## config.mk

```make
export PLATFORM = ihp-sg13g2
export DESIGN_NAME = mc_control_unit
export DESIGN_NICKNAME = d
export VERILOG_FILES = /design/src/rtl/mc_control_unit.sv
export SDC_FILE = /design/constraint.sdc
export NUM_CORES = 1
export LEC_CHECK = 0
export BUFFER_PORTS_ARGS = -buffer_cell sg13g2_buf_1
export CORE_AREA = 22 22 85 88
export CTS_CLUSTER_DIAMETER = 200
export DETAILED_ROUTE_END_ITERATION = 7
export DIE_AREA = 0 0 107 110
export HOLD_SLACK_MARGIN = 0.1
export MAX_ROUTING_LAYER = Metal4
export PLACE_DENSITY_LB_ADDON = 0.2
export SETUP_SLACK_MARGIN = 0.3
export SLEW_MARGIN = 30
export SYNTH_ARGS = -nofsm -noshare
export SYNTH_HDL_FRONTEND = slang
export SYNTH_SLANG_ARGS = --single-unit
```

## constraint.sdc

```tcl
create_clock -name CLK -period 1.2 [get_ports CLK]
set_input_delay 0.24 -clock CLK [delete_from_list [all_inputs] [get_ports CLK]]
set_output_delay 0.24 -clock CLK [all_outputs]
set_load 0.02 [all_outputs]
```

## src/rtl/mc_control_unit.sv

```systemverilog
// mc_control_unit: multi-cycle CPU control FSM (IF->ID->EXE->MEM->WB).
// Optional feature macro: MC_JAL_EN. When it is defined, jal links $31 in ID.
// When it is undefined, jal decodes as an illegal no-op.
// Nine states need a 4-bit state register.
module mc_control_unit #(
  parameter int unsigned OP_W    = 6,
  parameter int unsigned ALUOP_W = 3
) (
  input  logic               CLK,
  input  logic               Reset,
  input  logic [OP_W-1:0]    op,
  input  logic               zero,
  input  logic               sign,
  output logic               PCWre,
  output logic               IRWre,
  output logic               RegWre,
  output logic [1:0]         RegDst,
  output logic               WrRegDSrc,
  output logic               ALUSrcA,
  output logic               ALUSrcB,
  output logic               ExtSel,
  output logic [ALUOP_W-1:0] ALUOp,
  output logic               mRD,
  output logic               mWR,
  output logic               DBDataSrc,
  output logic [1:0]         PCSrc
);

  localparam int unsigned STATE_W = 4;

  localparam logic [OP_W-1:0] OP_ADD   = OP_W'(6'b000000);
  localparam logic [OP_W-1:0] OP_SUB   = OP_W'(6'b000001);
  localparam logic [OP_W-1:0] OP_ADDIU = OP_W'(6'b000010);
  localparam logic [OP_W-1:0] OP_AND   = OP_W'(6'b010000);
  localparam logic [OP_W-1:0] OP_ANDI  = OP_W'(6'b010001);
  localparam logic [OP_W-1:0] OP_ORI   = OP_W'(6'b010010);
  localparam logic [OP_W-1:0] OP_XORI  = OP_W'(6'b010011);
  localparam logic [OP_W-1:0] OP_SLL   = OP_W'(6'b011000);
  localparam logic [OP_W-1:0] OP_SLT   = OP_W'(6'b100110);
  localparam logic [OP_W-1:0] OP_SLTI  = OP_W'(6'b100111);
  localparam logic [OP_W-1:0] OP_SW    = OP_W'(6'b110000);
  localparam logic [OP_W-1:0] OP_LW    = OP_W'(6'b110001);
  localparam logic [OP_W-1:0] OP_BEQ   = OP_W'(6'b110100);
  localparam logic [OP_W-1:0] OP_BNE   = OP_W'(6'b110101);
  localparam logic [OP_W-1:0] OP_BLTZ  = OP_W'(6'b110110);
  localparam logic [OP_W-1:0] OP_J     = OP_W'(6'b111000);
  localparam logic [OP_W-1:0] OP_JR    = OP_W'(6'b111001);
`ifdef MC_JAL_EN
  localparam logic [OP_W-1:0] OP_JAL   = OP_W'(6'b111010);
`endif
  localparam logic [OP_W-1:0] OP_HALT  = OP_W'(6'b111111);

  localparam logic [ALUOP_W-1:0] ALU_ADD = ALUOP_W'(3'b000);
  localparam logic [ALUOP_W-1:0] ALU_SUB = ALUOP_W'(3'b001);
  localparam logic [ALUOP_W-1:0] ALU_SLL = ALUOP_W'(3'b010);
  localparam logic [ALUOP_W-1:0] ALU_OR  = ALUOP_W'(3'b011);
  localparam logic [ALUOP_W-1:0] ALU_AND = ALUOP_W'(3'b100);
  localparam logic [ALUOP_W-1:0] ALU_SLT = ALUOP_W'(3'b101);
  localparam logic [ALUOP_W-1:0] ALU_XOR = ALUOP_W'(3'b110);

  typedef enum logic [STATE_W-1:0] {
    S_IF, S_ID, S_EXE_AL, S_EXE_BR, S_EXE_MEM, S_MEM, S_WB_AL, S_WB_LW, S_HALT
  } state_t;

  state_t state;

  logic               isAlu, isIType, isBranch, isMem, isLw, isHalt, isJ, isJr, isJal, isLegal;
  logic               decSrcA, decSrcB, decExt, brTaken;
  logic [ALUOP_W-1:0] decAluOp;

  // Opcode decode: instruction class and datapath controls for EXE..WB
  always_comb begin
    isAlu    = 1'b0;
    isIType  = 1'b0;
    isBranch = 1'b0;
    isMem    = 1'b0;
    isLw     = 1'b0;
    isHalt   = 1'b0;
    isJ      = 1'b0;
    isJr     = 1'b0;
    isJal    = 1'b0;
    decSrcA  = 1'b0;
    decSrcB  = 1'b0;
    decExt   = 1'b0;
    decAluOp = ALU_ADD;
    brTaken  = 1'b0;
    case (op)
      OP_ADD:   begin isAlu = 1'b1; end
      OP_SUB:   begin isAlu = 1'b1; decAluOp = ALU_SUB; end
      OP_ADDIU: begin isAlu = 1'b1; isIType = 1'b1; decSrcB = 1'b1; decExt = 1'b1; end
      OP_AND:   begin isAlu = 1'b1; decAluOp = ALU_AND; end
      OP_ANDI:  begin isAlu = 1'b1; isIType = 1'b1; decSrcB = 1'b1; decAluOp = ALU_AND; end
      OP_ORI:   begin isAlu = 1'b1; isIType = 1'b1; decSrcB = 1'b1; decAluOp = ALU_OR; end
      OP_XORI:  begin isAlu = 1'b1; isIType = 1'b1; decSrcB = 1'b1; decAluOp = ALU_XOR; end
      OP_SLL:   begin isAlu = 1'b1; decSrcA = 1'b1; decAluOp = ALU_SLL; end
      OP_SLT:   begin isAlu = 1'b1; decAluOp = ALU_SLT; end
      OP_SLTI:  begin isAlu = 1'b1; isIType = 1'b1; decSrcB = 1'b1; decExt = 1'b1;
                      decAluOp = ALU_SLT; end
      OP_SW:    begin isMem = 1'b1; decSrcB = 1'b1; decExt = 1'b1; end
      OP_LW:    begin isMem = 1'b1; isLw = 1'b1; decSrcB = 1'b1; decExt = 1'b1; end
      OP_BEQ:   begin isBranch = 1'b1; decExt = 1'b1; decAluOp = ALU_SUB; brTaken = zero; end
      OP_BNE:   begin isBranch = 1'b1; decExt = 1'b1; decAluOp = ALU_SUB; brTaken = ~zero; end
      OP_BLTZ:  begin isBranch = 1'b1; decAluOp = ALU_SUB; brTaken = sign; end
      OP_J:     begin isJ = 1'b1; end
      OP_JR:    begin isJr = 1'b1; end
`ifdef MC_JAL_EN
      OP_JAL:   begin isJal = 1'b1; end
`endif
      OP_HALT:  begin isHalt = 1'b1; end
      default:  ;
    endcase
    isLegal = isAlu | isBranch | isMem | isHalt | isJ | isJr | isJal;
  end

  // State sequencing; synchronous reset returns to fetch and aborts any instruction
  always_ff @(posedge CLK) begin
    if (!Reset) begin
      state <= S_IF;
    end else begin
      case (state)
        S_IF:      state <= S_ID;
        S_ID: begin
          if (isBranch)   state <= S_EXE_BR;
          else if (isMem) state <= S_EXE_MEM;
          else if (isHalt) state <= S_HALT;
          else if (isAlu) state <= S_EXE_AL;
          else            state <= S_IF;
        end
        S_EXE_AL:  state <= S_WB_AL;
        S_EXE_BR:  state <= S_IF;
        S_EXE_MEM: state <= S_MEM;
        S_MEM:     state <= isLw ? S_WB_LW : S_IF;
        S_WB_AL:   state <= S_IF;
        S_WB_LW:   state <= S_IF;
        S_HALT:    state <= S_HALT;
        default:   state <= S_IF;
      endcase
    end
  end

  // Output decode from state and opcode; everything is held low while Reset is low
  always_comb begin
    PCWre     = 1'b0;
    IRWre     = 1'b0;
    RegWre    = 1'b0;
    RegDst    = 2'b00;
    WrRegDSrc = 1'b0;
    ALUSrcA   = 1'b0;
    ALUSrcB   = 1'b0;
    ExtSel    = 1'b0;
    ALUOp     = ALU_ADD;
    mRD       = 1'b0;
    mWR       = 1'b0;
    DBDataSrc = 1'b0;
    PCSrc     = 2'b00;
    if (Reset) begin
      case (state)
        S_IF: IRWre = 1'b1;
        S_ID: begin
          if (isJ) begin
            PCWre = 1'b1; PCSrc = 2'b11;
          end else if (isJr) begin
            PCWre = 1'b1; PCSrc = 2'b10;
          end else if (isJal) begin
            PCWre = 1'b1; PCSrc = 2'b11; RegWre = 1'b1; RegDst = 2'b00; WrRegDSrc = 1'b0;
          end else if (!isLegal) begin
            PCWre = 1'b1; PCSrc = 2'b00;
          end
        end
        S_EXE_BR: begin
          ExtSel = decExt;
          ALUOp  = ALU_SUB;
          PCWre  = 1'b1;
          PCSrc  = brTaken ? 2'b01 : 2'b00;
        end
        S_EXE_AL, S_EXE_MEM, S_MEM, S_WB_AL, S_WB_LW: begin
          ALUSrcA = decSrcA;
          ALUSrcB = decSrcB;
          ExtSel  = decExt;
          ALUOp   = decAluOp;
          if (state == S_MEM) begin
            mRD   = isLw;
            mWR   = ~isLw;
            PCWre = ~isLw;
          end
          if (state == S_WB_AL) begin
            RegWre    = 1'b1;
            WrRegDSrc = 1'b1;
            RegDst    = isIType ? 2'b01 : 2'b10;
            PCWre     = 1'b1;
          end
          if (state == S_WB_LW) begin
            RegWre    = 1'b1;
            RegDst    = 2'b01;
            WrRegDSrc = 1'b1;
            DBDataSrc = 1'b1;
            mRD       = 1'b1;
            PCWre     = 1'b1;
          end
        end
        default: ;
      endcase
    end
  end

endmodule

```

==> impl_results.md, run 1 <==
- Status: complete, but fails checks
- Violated checks: setup timing
- Final RePlAce weighted congestion: 0.583
- Num CTS Buffers: 3
- Power share of the sequential group: 34.5%
- Total track usage: 7.86%
- Vias in the first global route: 1227
- Final nets: 247
- Slew Viols, Final: 0
- Htree depth: 1
- Worst slew pin tran: 0.216 ns
- Skew final: 0.00233 ns
- DR vias: 1371
- Tapcell Cnt: 0
- Switch Pwr: 169 uW
- Initial drt markers: 114
- Root Buffer: buf_2
- Worst-path clk slew: 0.03 ns
- Setup CP Type: input pin to flop
- DRC: 0
- CTS max path bufs: 2
- Pins over their fanout limit: 0
- Wirelength per Cell: 24.3 um
- Register area share after synthesis: 14.7%
- Worst setup margin: -0.133 ns
- Fin crit period: 1.33 ns
- Max Cap Viol: 0
- Critical path, cell by cell: buf_16 -> and3_1 -> o21ai_1 -> a21oi_2 -> buf_1 -> buf_1 -> buf_1 -> buf_1 -> buf_1 -> buf_1 -> buf_1 -> buf_1 -> o21ai_1 -> a21oi_1
- Initial Utilization: 33.0%
- Setup-failing EPs final: 13
- Hold Crit Class: input pin to flop
- Ports: 27
- Crit path DAT: 1.35 ns
- Max stage delay on crit path: 0.11 ns
- Most frequent cells in the layout: buf_1, buf_8, buf_2
- Max IR drop VDD: 2.44 mV
- CP Buf/Inv Count: 9
- DR vias/cell: 5.83
- First-pass GRT wire length: 7.51 mm
- Syn Area/Cell: 10.9 um2
- Die X: 107 um
- PwrDens: 192 nW/um2
- Initial antenna violation count: 0
- Synth area leader: dfrbpq_1
- Synthesized flop and latch total: 4
- Dpl hpwl: 3.28 mm
- Comb power frac: 49.9%
- Commonest non-fill, non-tap cell in the layout: buf_1
- Slowest stage cell, crit path: o21ai_1
- Largest registers: state (4)
- TritonCTS clock tree: done
- Pleak: 105 nW
- Final core utilization: 71.5%
- Row cnt: 17
- RSZ-0062 raised after global routing: true
- Max FFs per register: 4
- Crit path launch type: input pin
- Clk sink count: 4
- Share of the synthesized area in the top cell type: 14.7%
- CP max FO: 6
- Die Y: 110 um
- WP data required: 1.22 ns
- Antenna-violating nets left: 0
- Worst slew margin: 91.4%
- Clock power share: 15.5%
- GRT Residual Overflow: 0
- Cell variety after synth: 31
- Die Footprint: 11800 um2
- Area grow syn2layout: 116%
- Post-Syn Area: 1340 um2
- Hold-fix buffers, CTS: 0
- Fmax: 750 MHz
- Synth top area cells: dfrbpq_1, nor2_1, o21ai_1
- DRT Pass-1 Iters: 4
- DP Worst Slack: -0.115 ns
- Skew-Pair Late Insertion Delay: 0.14 ns
- CP most frequent cell: buf_1
- Kind of cell adding the most delay to the critical path: buffers and inverters
- Internal Pwr Total: 387 uW
- Input/output buffers: 26
- Post-Synthesis Cells: 122
- Largest net degree at the start of global routing: 9
- Warnings from Yosys: 1
- Switch share: 30.4%
- Core ar.: 4040 um2
- Final period util: 111%
- Final Hold Fails: 0
- Ys flop type: dfrbpq_1
- Antenna diode count: 0
- Routed WL: 5.72 mm
- Critical path endpoint category: flop
- Fraction of layout cells with a size suffix above 1: 40.9%
- Biggest register: state
==> worst register-to-register path, stage by stage, from the launching register on <==
cell      delay (ns)
dfrbpq_2        0.20
buf_8           0.09
nor2b_1         0.09
a22oi_1         0.09
nor3_1          0.10
nor2_1          0.05
nor3_1          0.09
==> stage by stage <==
step                      instances  TNS [ns]  hold WS [ns]  power (mW)  cell area [um2]
after global routing            235     -1.51         0.321       0.582             2890
after global placement          200    -0.896         0.443       0.351             1940
final                           235    -0.800         0.328       0.556             2890
after floorplan                 125         0         0.323       0.299             1510
after detailed placement        200     -1.01         0.454       0.352             1940
after CTS                       221   -0.0476         0.332       0.506             2660
==> path summary, 6_finish.rpt <==
kind	slack (ns)	end	cells after the start	start
hold reg to reg	0.44	state[3]	3	state[2]
setup reg to reg	0.36	state[0]	6	state[2]
setup / recovery	-0.13	state[1]	14	op[2]
hold / removal	0.33	state[3]	4	Reset
==> cell families after synthesis <==
family	synth area share [%]
AOI/OAI and AO/OA	23.0
buffers and inverters	11.0
other	0.544
and+or+nand+nor	50.8
DFF	14.7
==> cells in the mapped netlist, drive strengths merged, types with 2 or more instances <==
library cell	n
nor2b	7
nor4	4
nand2	12
or2	3
nand4	3
nor2	17
nand2b	4
a21o	4
and2	5
o21ai	10
dfrbpq	4
a21oi	9
a22oi	5
inv	6
buf	8
nand3	6
nor3	7
a221oi	2
==> per-layer routing <==
layer   GRT usage [%]  part of all wire [%]  up-vias  wire length [um]
Metal1              -                     -      653                 -
Metal2           15.6                    54      640              3060
Metal3           7.99                    38       78              2160
Metal4              0                   8.7        0               495
Metal5              -                     0        -                 0
==> cell type report <==
type	count	area, um2
Tie cell	4	29.0
Fill cell	189	1150
Clock buffer	3	27.2
Multi-Input combinational cell	103	1130
Inverter	6	56.2
Timing Repair Buffer	115	1450
Sequential cell	4	203
==> timing repair <==
item / in CTS / in global routing
endpoints found under the setup margin: 21 / 20
setup buffers: 18 / 14
resized for setup: 79 / 21
cloned: 0 / 0
pin swaps: 24 / 22
==> power groups by stage <==
stage | registers [mW] | logic, mW | clock network [mW]
6_report | 0.192 | 0.278 | 0.0864
5_1_grt | 0.193 | 0.294 | 0.0946
4_1_cts | 0.192 | 0.231 | 0.0829
3_5_place_dp | 0.192 | 0.160 | 0
3_3_place_gp | 0.192 | 0.159 | 0
2_1_floorplan | 0.194 | 0.104 | 0
(Power assumes the default switching activity.)
==> inputs of run 2 (changes only) <==
Settings changed: PLACE_DENSITY_LB_ADDON 0.2 to 0.12.
==> run 2 against run 1 <==
Worst hold slack gained 0.0095 ns. The flow still finishes with violations (setup timing). Sequential power is essentially flat. Fmax grew 7.4%. Power grew 0.57%. Die area is the same. Global-route usage grew 0.10 points. Highest routed layer unchanged. Utilization grew 1.4 points. Largest power group unchanged.
==> impl_results.md, run 2 (synthesis gave the netlist of run 1 again) <==
- Max stage delay on crit path: 0.24 ns (was 0.11 ns)
- Critical path endpoint category: output port (was flop)
- Crit path launch type: input pin (unchanged)
- Wirelength per Cell: 21.6 um (was 24.3 um)
- Vias in the first global route: 1200 (was 1227)
- Dpl hpwl: 3.33 mm (was 3.28 mm)
- Setup-failing EPs final: 4 (was 13)
- Worst setup margin: -0.0414 ns (was -0.133 ns)
- Final Hold Fails: 0 (unchanged)
- Initial drt markers: 134 (was 114)
- Biggest register: state (unchanged)
- Core ar.: 4040 um2 (unchanged)
- Ports: 27 (unchanged)
- Slowest stage cell, crit path: or4_2 (was o21ai_1)
- Worst-path clk slew: 0.03 ns (about the same)
- Switch share: 28.6% (was 30.4%)
- Max Cap Viol: 0 (unchanged)
- Initial Utilization: 33.0% (unchanged)
- Commonest non-fill, non-tap cell in the layout: buf_1 (unchanged)
- Die Footprint: 11800 um2 (unchanged)
- Final hold slack: 0.338 ns (was 0.328 ns)
- Most frequent cells in the layout: buf_1, buf_2, buf_8 (was buf_1, buf_8, buf_2)
- Critical Path Start: op[5] (was op[2])
- Setup CP Type: input pin to output port (was input pin to flop)
- WP data required: 0.96 ns (was 1.22 ns)
- TritonCTS clock tree: done (unchanged)
- Root Buffer: buf_2 (unchanged)
- Max IR drop VDD: 2.57 mV (was 2.44 mV)
- Worst slew pin tran: 0.181 ns (was 0.216 ns)
- Placed Cells: 195 (was 200)
- DRC: 0 (unchanged)
- Htree depth: 1 (unchanged)
- Num CTS Buffers: 3 (unchanged)
- Antenna diode count: 0 (unchanged)
- Power share of the sequential group: 34.6% (was 34.5%)
- DRT Pass-1 Iters: 4 (unchanged)
- Crit path DAT: 1.00 ns (was 1.35 ns)
- GRT Residual Overflow: 0 (unchanged)
- Final nets: 248 (was 247)
- RR Startpoint: state[0] (was state[2])
- Skew final: 0.000785 ns (was 0.00233 ns)
- Area grow syn2layout: 121% (was 116%)
- Fraction of layout cells with a size suffix above 1: 44.1% (was 40.9%)
- CTS max path bufs: 2 (unchanged)
- Max FFs per register: 4 (unchanged)
- DR vias: 1302 (was 1371)
- Hold Crit Class: input pin to flop (unchanged)
- Kind of cell adding the most delay to the critical path: simple AND/OR/NAND/NOR gates (was buffers and inverters)
- PwrDens: 190 nW/um2 (was 192 nW/um2)
- Pleak: 103 nW (was 105 nW)
- Final period util: 103% (was 111%)
- Die X: 107 um (unchanged)
- Tapcell Cnt: 0 (unchanged)
- Status: complete, but fails checks (unchanged)
- Clk sink count: 4 (unchanged)
- Initial antenna violation count: 0 (unchanged)
- First-pass GRT wire length: 7.62 mm (was 7.51 mm)
- Slew Viols, Final: 0 (unchanged)
- DR vias/cell: 5.52 (was 5.83)
- Largest net degree at the start of global routing: 9 (unchanged)
- CP max FO: 6 (unchanged)
- Input/output buffers: 26 (unchanged)
- Antenna-violating nets left: 0 (unchanged)
- Violated checks: setup timing (unchanged)
- Non-Filler Instances: 236 (was 235)
- Total track usage: 7.96% (was 7.86%)
- Critical path, cell by cell: buf_16 -> and3_1 -> buf_1 -> nand3_1 -> nand2_1 -> or4_2 -> o21ai_1 -> buf_2 (was buf_16 -> and3_1 -> o21ai_1 -> a21oi_2 -> buf_1 -> buf_1 -> buf_1 -> buf_1 -> buf_1 -> buf_1 -> buf_1 -> buf_1 -> o21ai_1 -> a21oi_1)
- Fmax: 806 MHz (was 750 MHz)
- Internal Pwr Total: 400 uW (was 387 uW)
- CP Buf/Inv Count: 3 (was 9)
- Fin crit period: 1.24 ns (was 1.33 ns)
- Routed WL: 5.11 mm (was 5.72 mm)
- Skew-Pair Late Insertion Delay: 0.13 ns (was 0.14 ns)
- Worst slew margin: 92.8% (was 91.4%)
- RSZ-0062 raised after global routing: true (unchanged)
- Comb power frac: 51.3% (was 49.9%)
- Row cnt: 17 (unchanged)
- Final RePlAce weighted congestion: 0.583 (about the same)
- Clock power share: 14.1% (was 15.5%)
- Die Y: 110 um (unchanged)
- Switch Pwr: 160 uW (was 169 uW)
- Largest registers: state (4) (unchanged)
- Pins over their fanout limit: 0 (unchanged)
- Hold path start: Reset (unchanged)
## run 2: changes by cell type in the layout (fill, tap and decap cells not counted), moves of 2 or more
cell and change:
buf_2 +5, buf_1 -4, a21oi_1 -2, a21oi_2 +2
## run 2: worst reg2reg max path, stage delays in order, from the launching register on
cell and delay (ns):
dfrbpq_2 0.19, buf_2 0.09, buf_8 0.08, or2_1 0.14
buf_1 0.08, buf_1 0.07, nor2_1 0.06, o21ai_1 0.06
a21oi_1 0.07
## run 2: area by class of cell
| cell class | instances | area, um2 |
|---|---|---|
| tie | 4 | 29.0 |
| inverter | 6 | 56.2 |
| clock buffer | 3 | 27.2 |
| timing repair buffer | 116 | 1490 |
| multi-input combinational | 103 | 1140 |
| sequential | 4 | 203 |
| fill | 187 | 1090 |
## run 2: power by group through the flow
stage | sequential [mW] | clock (mW) | combinational (mW)
5_1_grt | 0.194 | 0.0909 | 0.308
6_report | 0.193 | 0.0788 | 0.287
3_5_place_dp | 0.194 | 0 | 0.164
4_1_cts | 0.193 | 0.0805 | 0.259
2_1_floorplan | 0.194 | 0 | 0.104
3_3_place_gp | 0.194 | 0 | 0.163
## run 2: per-stage QoR
stage | setup TNS [ns] | area [um2] | setup slack, ns | power (mW) | util (%)
after floorplan | 0 | 1510 | 0.161 | 0.299 | -
after global placement | -1.25 | 1950 | -0.179 | 0.357 | 48.3
after detailed placement | -1.46 | 1950 | -0.208 | 0.358 | 48.3
after CTS | -0.0723 | 2780 | -0.0335 | 0.533 | 68.8
after global routing | -0.862 | 2950 | -0.130 | 0.593 | 73.0
final | -0.0949 | 2950 | -0.0414 | 0.559 | 73.0
## run 2: timing repair
action | in CTS | in global routing
gates resized for setup | 89 | 19
endpoints found under the setup margin | 21 | 21
hold buffers | 0 | 0
setup buffers | 24 | 14
pin swaps | 24 | 33
## run 2: final timing paths
| kind | to | slack [ns] | cells past startpoint |
|---|---|---|---|
| setup / recovery | PCWre | -0.04 | 8 |
| hold / removal | state[3] | 0.34 | 4 |
| setup reg to reg | state[1] | 0.22 | 8 |
| hold reg to reg | state[3] | 0.43 | 2 |
## run 2: per-layer routing
layer | wire length [um] | vias up | GRT usage, %
Metal5 | 0 | - | -
Metal4 | 231 | 0 | 0.123
Metal3 | 1830 | 42 | 6.97
Metal2 | 3050 | 599 | 17.1
Metal1 | - | 661 | -
==> inputs of run 3 (changes only) <==
Settings changed: ABC_AREA set to 1.
==> run 3 against run 2 <==
The run still ends with setup timing unresolved. Routed wire length fell by 33%. Die area did not move. Sequential share of layout area rose by 2.5 points. First-iteration DRC count fell by 86%. Register-to-register slack barely moved. Highest routed layer unchanged.
==> impl_results.md, run 3 <==
- Row cnt: 17 (unchanged)
- DR vias/cell: 4.70 (was 5.52)
- Overall Power: 442 uW (was 559 uW)
- Slowest stage cell, crit path: dfrbpq_2 (was or4_2)
- Pleak: 133 nW (was 103 nW)
- Count leader, synth: nor2_1 (unchanged)
- DR vias: 922 (was 1302)
- Final hold slack: 0.383 ns (was 0.338 ns)
- DRT Pass-1 Iters: 4 (unchanged)
- Skew-Pair Late Insertion Delay: 0.14 ns (was 0.13 ns)
- Crit path DAT: 0.96 ns (was 1.00 ns)
- Largest registers: state (4) (unchanged)
- Fmax: 832 MHz (was 806 MHz)
- Crit path launch type: flop (was input pin)
- Tapcell Cnt: 0 (unchanged)
- CP Buf/Inv Count: 2 (was 3)
- Warnings from Yosys: 1 (unchanged)
- Fill count: 255 (was 187)
- Max Cap Viol: 0 (unchanged)
- Core ar.: 4040 um2 (unchanged)
- Register area share after synthesis: 17.2% (was 14.7%)
- Skew final: 0.00433 ns (was 0.000785 ns)
- Commonest non-fill, non-tap cell in the layout: buf_1 (unchanged)
- Root Buffer: buf_2 (unchanged)
- Setup-failing EPs final: 1 (was 4)
- Ports: 27 (unchanged)
- Final period util: 100% (was 103%)
- Hold Crit Class: input pin to flop (unchanged)
- Critical path, cell by cell: nor2_2 -> nor2b_2 -> inv_2 -> a21oi_2 -> nor2_2 -> a21oi_2 -> buf_8 (was buf_16 -> and3_1 -> buf_1 -> nand3_1 -> nand2_1 -> or4_2 -> o21ai_1 -> buf_2)
- CTS max path bufs: 2 (unchanged)
- Initial antenna violation count: 0 (unchanged)
- Area grow syn2layout: 87.9% (was 121%)
- Setup CP Type: flop to output port (was input pin to output port)
- Share of the synthesized area in the top cell type: 17.2% (was 14.7%)
- PwrDens: 206 nW/um2 (was 190 nW/um2)
- Wirelength per Cell: 17.4 um (was 21.6 um)
- Routed WL: 3.41 mm (was 5.11 mm)
- Status: complete, but fails checks (unchanged)
- Input/output buffers: 26 (unchanged)
- WP data required: 0.96 ns (about the same)
- Worst setup margin: -0.00242 ns (was -0.0414 ns)
- WL Metal3: 1.44 mm (was 1.83 mm)
- Max stage delay on crit path: 0.19 ns (was 0.24 ns)
- Post-Synthesis Cells: 120 (was 122)
- Cell variety after synth: 21 (was 31)
- Total track usage: 5.69% (was 7.96%)
- Num CTS Buffers: 3 (unchanged)
- Violated checks: setup timing (unchanged)
- Ys flop type: dfrbpq_1 (unchanged)
- CP max FO: 4 (was 6)
- GRT Residual Overflow: 0 (unchanged)
- Metal4 wire length: 11 um (was 231 um)
- Synthesized flop and latch total: 4 (unchanged)
- Critical path endpoint category: output port (unchanged)
- Final core utilization: 53.1% (was 73.0%)
- Htree depth: 1 (unchanged)
- Dpl hpwl: 2.81 mm (was 3.33 mm)
- Post-Syn Area: 1140 um2 (was 1340 um2)
- Vias in the first global route: 963 (was 1200)
- Clk sink count: 4 (unchanged)
- Synth top area cells: dfrbpq_1, nor2_1, nand2_1 (was dfrbpq_1, nor2_1, o21ai_1)
- Final Hold Fails: 0 (unchanged)
- Antenna-violating nets left: 0 (unchanged)
- Max IR drop VDD: 4.40 mV (was 2.57 mV)
- Fraction of layout cells with a size suffix above 1: 45.4% (was 44.1%)
- Fin crit period: 1.20 ns (was 1.24 ns)
- Initial Utilization: 28.2% (was 33.0%)
- Die Footprint: 11800 um2 (unchanged)
- Kind of cell adding the most delay to the critical path: simple AND/OR/NAND/NOR gates (unchanged)
- Slew Viols, Final: 0 (unchanged)
- Final nets: 207 (was 248)
- First-pass GRT wire length: 5.44 mm (was 7.62 mm)
- DRC: 0 (unchanged)
- TritonCTS clock tree: done (unchanged)
- Antenna diode count: 0 (unchanged)
- Worst slew margin: 93.8% (was 92.8%)
- Initial drt markers: 19 (was 134)
- RSZ-0062 raised after global routing: true (unchanged)
- Syn Area/Cell: 9.51 um2 (was 10.9 um2)
- Worst slew pin tran: 0.154 ns (was 0.181 ns)
- Synth top cells by count: nor2_1, nand2_1, inv_1 (was nor2_1, nand2_1, o21ai_1)
- Worst-path clk slew: 0.03 ns (about the same)
- Most frequent cells in the layout: buf_1, nor2_2, buf_2 (was buf_1, buf_2, buf_8)
- Die X: 107 um (unchanged)
- Largest net degree at the start of global routing: 7 (was 9)
- Max FFs per register: 4 (unchanged)
- Synth area leader: dfrbpq_1 (unchanged)
- Biggest register: state (unchanged)
- Wl on Metal2: 1.96 mm (was 3.05 mm)
- Final RePlAce weighted congestion: 0.588 (was 0.583)
- Pins over their fanout limit: 0 (unchanged)
- Die Y: 110 um (unchanged)
run 3: path summary, 6_finish.rpt:
kind                                  to  depth (start not counted)  startpoint  slack, ns
worst max-delay path            ALUOp[0]                          7    state[3]     -0.002
worst min-delay path            state[2]                          3       Reset       0.38
worst max register to register  state[1]                          9    state[3]       0.21
worst min register to register  state[3]                          3    state[3]       0.46
run 3: kinds of logic after synthesis:
group           share of synthesized area, %
flops                                   17.2
simple gates                            63.3
buf+inv                                 10.3
other cells                            0.636
compound gates                          8.58
run 3: through the flow:
stage               setup TNS, ns  setup slack, ns  instance area, um2  std cells
finish                   -0.00242         -0.00242                2140        196
global route               -0.468          -0.0814                2140        196
CTS                             0          0.00742                2080        192
detailed placement         -0.182          -0.0701                1670        176
global placement          -0.0942          -0.0439                1670        176
floorplan                       0            0.203                1280        123
run 3: cell type report:
| cell class | count | area (um2) | area share (%) |
|---|---|---|---|
| clock buffer | 4 | 34.5 | 1.61 |
| inverter | 19 | 140 | 6.51 |
| multi-input combinational | 95 | 962 | 44.8 |
| sequential | 4 | 201 | 9.39 |
| tie | 4 | 29.0 | 1.35 |
| timing repair buffer | 70 | 778 | 36.3 |
run 3: tightest hold or removal path, stage by stage:
cell     delay, ns
buf_1         0.09
nand2_1       0.10
a21oi_1       0.05
run 3: per-layer routing:
layer / up-vias / part of all wire, % / track usage, %
Metal4: 0 / 0.32 / 0
Metal3: 2 / 42 / 6.53
Metal2: 390 / 57 / 10.3
Metal5: - / 0 / -
Metal1: 530 / - / -
run 3: what timing repair did:
action                                  in CTS  in global routing
hold buffers                                 0                  0
pin swaps                                   13                 10
setup buffers                               12                  4
gates resized for setup                     52                  6
endpoints found under the setup margin      19                 21
run 3: power breakdown:
group          internal [mW]  switching, mW
Combinational         0.0771         0.0803
Clock                 0.0580         0.0327
Sequential             0.190        0.00403
Total                  0.325          0.117
